File: src/rtl/wishbone_openram_responder.sv
// Wishbone classic-cycle slave driving one single-port OpenRAM macro.
// Each request becomes exactly one registered macro access; reads wait out
// the macro read latency before returning ack together with the data.
module wishbone_openram_responder #(
    parameter int unsigned ADDR_WIDTH   = 8,
    parameter int unsigned READ_LATENCY = 1
) (
    input  logic                  wb_clk_i,
    input  logic                  wb_rst_i,
    input  logic                  wbs_stb_i,
    input  logic                  wbs_cyc_i,
    input  logic                  wbs_we_i,
    input  logic [3:0]            wbs_sel_i,
    input  logic [31:0]           wbs_dat_i,
    input  logic [31:0]           wbs_adr_i,
    output logic                  wbs_ack_o,
    output logic [31:0]           wbs_dat_o,
    output logic                  sram_csb_o,
    output logic                  sram_web_o,
    output logic [3:0]            sram_wmask_o,
    output logic [ADDR_WIDTH-1:0] sram_addr_o,
    output logic [31:0]           sram_din_o,
    input  logic [31:0]           sram_dout_i
);

    typedef enum logic [1:0] {StIdle, StIssue, StWait, StAck} state_e;

    state_e                state_q, state_d;
    logic [1:0]            cnt_q, cnt_d;
    logic                  csb_q, csb_d;
    logic                  web_q, web_d;
    logic [3:0]            wmask_q, wmask_d;
    logic [ADDR_WIDTH-1:0] addr_q, addr_d;
    logic [31:0]           din_q, din_d;
    logic                  ack_q, ack_d;
    logic [31:0]           dat_q, dat_d;

    // Address bits outside the word index are decoded upstream.
    logic unused_adr;
    assign unused_adr = ^{wbs_adr_i[31:ADDR_WIDTH+2], wbs_adr_i[1:0]};

    // Next-state and registered-output logic for the access sequencer.
    always_comb begin
        state_d = state_q;
        cnt_d   = cnt_q;
        csb_d   = csb_q;
        web_d   = web_q;
        wmask_d = wmask_q;
        addr_d  = addr_q;
        din_d   = din_q;
        ack_d   = 1'b0;
        dat_d   = dat_q;
        unique case (state_q)
            StIdle: begin
                if (wbs_cyc_i && wbs_stb_i) begin
                    csb_d   = 1'b0;
                    web_d   = ~wbs_we_i;
                    wmask_d = wbs_we_i ? wbs_sel_i : 4'b0000;
                    addr_d  = wbs_adr_i[ADDR_WIDTH+1:2];
                    din_d   = wbs_dat_i;
                    state_d = StIssue;
                end
            end
            StIssue: begin
                // The macro captures on this edge regardless of an abort.
                csb_d = 1'b1;
                web_d = 1'b1;
                if (!wbs_cyc_i) begin
                    state_d = StIdle;
                end else if (!web_q) begin
                    ack_d   = 1'b1;
                    state_d = StAck;
                end else begin
                    cnt_d   = 2'(READ_LATENCY - 1);
                    state_d = StWait;
                end
            end
            StWait: begin
                if (!wbs_cyc_i) begin
                    state_d = StIdle;
                end else if (cnt_q == 2'd0) begin
                    dat_d   = sram_dout_i;
                    ack_d   = 1'b1;
                    state_d = StAck;
                end else begin
                    cnt_d = cnt_q - 2'd1;
                end
            end
            StAck: begin
                // Bus inputs are ignored here; a held strobe restarts from idle.
                state_d = StIdle;
            end
            default: state_d = StIdle;
        endcase
    end

    // State and output registers with asynchronous reset.
    always_ff @(posedge wb_clk_i or posedge wb_rst_i) begin
        if (wb_rst_i) begin
            state_q <= StIdle;
            cnt_q   <= 2'd0;
            csb_q   <= 1'b1;
            web_q   <= 1'b1;
            wmask_q <= 4'b0000;
            addr_q  <= '0;
            din_q   <= 32'd0;
            ack_q   <= 1'b0;
            dat_q   <= 32'd0;
        end else begin
            state_q <= state_d;
            cnt_q   <= cnt_d;
            csb_q   <= csb_d;
            web_q   <= web_d;
            wmask_q <= wmask_d;
            addr_q  <= addr_d;
            din_q   <= din_d;
            ack_q   <= ack_d;
            dat_q   <= dat_d;
        end
    end

    assign wbs_ack_o    = ack_q;
    assign wbs_dat_o    = dat_q;
    assign sram_csb_o   = csb_q;
    assign sram_web_o   = web_q;
    assign sram_wmask_o = wmask_q;
    assign sram_addr_o  = addr_q;
    assign sram_din_o   = din_q;

endmodule

File: config.mk
export PLATFORM = ihp-sg13g2
export DESIGN_NAME = wishbone_openram_responder
export DESIGN_NICKNAME = d
export VERILOG_FILES = /design/src/rtl/wishbone_openram_responder.sv
export SDC_FILE = /design/constraint.sdc
export NUM_CORES = 1
export LEC_CHECK = 0
export ABC_AREA = 1
export BUFFER_PORTS_ARGS = -buffer_cell sg13g2_buf_2
export CORE_ASPECT_RATIO = 0.9
export CORE_MARGIN = 25
export CORE_UTILIZATION = 47
export DETAILED_ROUTE_END_ITERATION = 7
export GPL_TIMING_DRIVEN = 0
export HOLD_SLACK_MARGIN = 0.02
export PLACE_DENSITY = 0.84
export SLEW_MARGIN = 25
export SYNTH_ARGS = -nofsm -noshare
export SYNTH_HDL_FRONTEND = slang
export SYNTH_SLANG_ARGS = --single-unit
File: constraint.sdc
create_clock -name wb_clk_i -period 2.8 [get_ports wb_clk_i]
set_clock_uncertainty 0.1 [all_clocks]
set_input_delay 0.56 -clock wb_clk_i [delete_from_list [all_inputs] [get_ports wb_clk_i]]
set_output_delay 0.56 -clock wb_clk_i [all_outputs]
set_load 0.01 [all_outputs]
# Word-level counts from Yosys, hierarchy flattened
# Cells that the tools add are included.
dict set report word_totals {
  out_inout_bits 79
  regBits 83
  in_bits 105
}
dict set report op_classes {
  muxes 21
  add_sub_neg 1
  reduce_logical 10
  bitwise_logic 1
  n_eq_ne 9
}
# op count
set op_table {}
lappend op_table {{2-to-1 mux 2 bit} 8}
lappend op_table {{inequality test 2 bit (second input constant)} 5}
lappend op_table {{case mux 2 bit (4 select lines)} 1}
lappend op_table {{2-to-1 mux 1 bit} 7}
lappend op_table {{case mux 1 bit (2 select lines)} 3}
lappend op_table {{AND reduction 2 bit} 3}
lappend op_table {{AND reduction 5 bit} 1}
lappend op_table {{equality test 2 bit (second input constant)} 2}
lappend op_table {{zero test 2 bit} 2}
lappend op_table {{2-to-1 mux 4 bit} 1}
lappend op_table {{case mux 2 bit (2 select lines)} 1}
lappend op_table {{nonzero test 2 bit} 2}
lappend op_table {{inequality test 3 bit (second input constant)} 1}
lappend op_table {{AND reduction 3 bit} 1}
lappend op_table {{equality test 2 x 1 -> 1 bit (second input constant)} 1}
lappend op_table {{subtractor 2 x 1 -> 2 bit (second input constant)} 1}
lappend op_table {{logical AND 1 bit} 1}
lappend op_table {{inverter 1 bit} 1}

# Depth between registers and ports, before layout
dict set report logic_depth {
  word_depth 4
  depth_mapped 7
  ltp_nobuf 7
}

# Least setup slack after synthesis
# No wires, ideal clock.
dict set report synth_timing {
  path_type {input port to flip-flop}
  startpoint {in wbs_stb_i}
  endpoint {reg addr_q[0], in the netlist sram_addr_o[0]}
  required_ps 2578
  t_arrival_ps 1115
  path_buffers 1
  path_slack_ps 1464
  stages 4
  path_cell_list {nand2_1 > nor2_2 > buf_8 > mux2_1}
}
dict set report synth_between {
  elab_chain_len 2
}
# element line
set synth_rtl {}
lappend synth_rtl {{start: declaration} 10} ;# input logic wbs_stb_i,
lappend synth_rtl {{logical AND 1 bit} 55} ;# if (wbs_cyc_i && wbs_stb_i) begin
lappend synth_rtl {{AND reduction 2 bit (no source line)} n/a}
lappend synth_rtl {{end signal: assignment} 115} ;# addr_q <= addr_d;
lappend synth_rtl {{end: declaration} 33} ;# logic [ADDR_WIDTH-1:0] addr_q, addr_d;
# Every way passes these cells.
# A chain may end at the register's enable or synchronous reset.

==> reports/metrics.yaml <==
outcome: "finished, violations left"
violations: "max-fanout violations"
synth.top_cell.area_share_pct: 66.8
period_share_pct: 53.8
syn_area_um2: 6090
slew_violations: 0
dp_slack_ps: 925
grt_pass1_wl_um: 21100
cp_max_fo: 8
drtPass1Iterations: 4
placed_area_um2: 7700
die-area_um2: 26800
synth_seq_area_share_pct: 66.8
multi_input_area_um2: 1610
holdBufCountCts: 0
crit_required_ps: 2850
cts_setup_buffers: 0
metal3_length_um: 6690
critPathLaunchType: "primary input"
design_power_total_w: 0.00441
start_util_pct: 48.1
avgRoutedWirePerCell_um: 29.1
die_w_um: 170
place_hpwl_um: 12100
p_leak_nw: 339
stdcell_area_um2: 8170
synth.net_count: 393
drive_above_1_share_pct: 38.3
setup_viol_count_final: 0
io_buffers: 159
placedCellCount: 471
via_per_inst: 5.29
relSlewSlack_pct: 89.0
clk_latency_ps: 330
tns_ps: 0
grt_start_max_net_pins: 17
drv_fanout: 1
area_growth_syn_to_layout_pct: 34.2
cts_root_buffer: "buf_4"
cts_buffers: 17
fillers: 630
rsz0062_at_grt: "no"
grt.total_usage_pct: 7.38
wl_um: 14600
first_iter_violations: 125
grt_pass1_vias: 2807
cts_resized: 0
syn_avg_cell_area_um2: 21.1
worstHoldPathType: "reg2reg"
clk_pin_slew_ps: 30
fin_nets: 595
ys_top_cells_by_area: "dfrbpq_1 67%, mux2_1 12%, nand2_1 6.1%, o21ai_1 5.8%, inv_1 4.0%"
cts_buffer_depth: 2
power_density_nw_per_um2: 541
synthMostInstantiatedCell: "dfrbpq_1"
ys.flop_type: "dfrbpq_1"
tightest_slew_ps: 276
wl_metal2_um: 7710
ys.warnings.count: 1
cts_max_level: 4
netlist-cell-type-count: 15
arrival_ps: 1560
cts_num_sinks: 83
synth.ff_latch_count: 83
antennaDiodeCount: 0
tap_cells: 0
worst_slack_ps: 1290
fmax_mhz: 663
drv_cap: 0
ys_top_cells_by_count: "83 x dfrbpq_1, 51 x nand2_1, 45 x inv_1"
fin_cells: 501
hold_viol: 0
core_area_um2: 12700
antenna_left: 0
vias: 2650
ff_latch_area_um2: 4070
yosysTopAreaCell: "dfrbpq_1"
synth_cells: 288
grt.overflow.total: 0
die_h_um: 158
route.detailed.drc: 0
setup.worst_path.end_class: "asynchronous set/reset pin"
place_congestion: 0.589
finalCriticalPeriod_ps: 1510
ir_drop_uv: 13600
rows: 28
cts_tree: "done"
critPathKind: "in2async"
antenna_found_initial: 0
wl_metal4_um: 196
io_pins: 184
## worst paths after layout
path	depth (start not counted)	slack, ps	start	end
setup / recovery	6	1290	wb_rst_i	sram_addr_o[2]
hold / removal	1	180	cnt_q[1]	cnt_q[1]
setup reg to reg	6	1390	state_q[0]	sram_din_o[14]
hold reg to reg	1	180	cnt_q[1]	cnt_q[1]
max in group wb_clk_i	6	1340	wbs_cyc_i	sram_din_o[14]
min in group asynchronous	3	500	wb_rst_i	sram_din_o[30]
## power breakdown
part	switching, W	internal [W]
Clock	0.000311	0.000444
Sequential	0.000183	0.00236
Combinational	0.000543	0.000575
Total	0.00104	0.00338
## critical path, cell delays in order
cell and delay, ps:
buf_2 60, inv_1 40, buf_1 140, buf_1 240
buf_1 260, buf_1 260
## logic make-up after synthesis
family | after synthesis | synth area share (%)
buf+inv | 57 | 6.74
flops | 83 | 66.8
simple gates | 66 | 8.29
compound gates | 42 | 6.26
mux | 40 | 11.9
## cell type report
cell class	instances	area share (%)
clock buffers	17	4.80
plain buffers	11	1.93
repair buffers	183	19.8
multi-input cells	148	19.7
clock inverters	13	0.866
flip-flops and latches	83	49.8
inverters	46	3.09
## routing by layer
metal | share of wire (%) | global-route usage (%)
Metal2 | 53 | 18.1
Metal3 | 46 | 12.1
Metal4 | 1.3 | 0
Metal5 | 0 | 0
## state kept, by name, summed over array words and instances (netlist names)
name / count
sram_din_o: 32
wbs_dat_o: 32
sram_addr_o: 8
sram_wmask_o: 4
cnt_q: 2
state_q: 2
sram_csb_o: 1
sram_web_o: 1
wbs_ack_o: 1
## layout by cell type (no fill, tap or decap), drive strengths merged, types with 2 or more instances in the layout
cell type	synthesis	layout
nor2b	2	2
buf	11	211
dfrbpq	83	83
nor2	8	8
mux2	40	40
o21ai	39	39
inv	46	59
nand2	52	52
nand3	3	3
a21oi	3	3
## stage by stage
step | hold WS [ps] | util, %
finish | 177 | 64.6
detailed placement | 170 | 60.9
global placement | 169 | 59.5
floorplan | 157 | -
global route | 196 | 64.6
CTS | 181 | 64.6
Power figures use the tool's default switching activity.
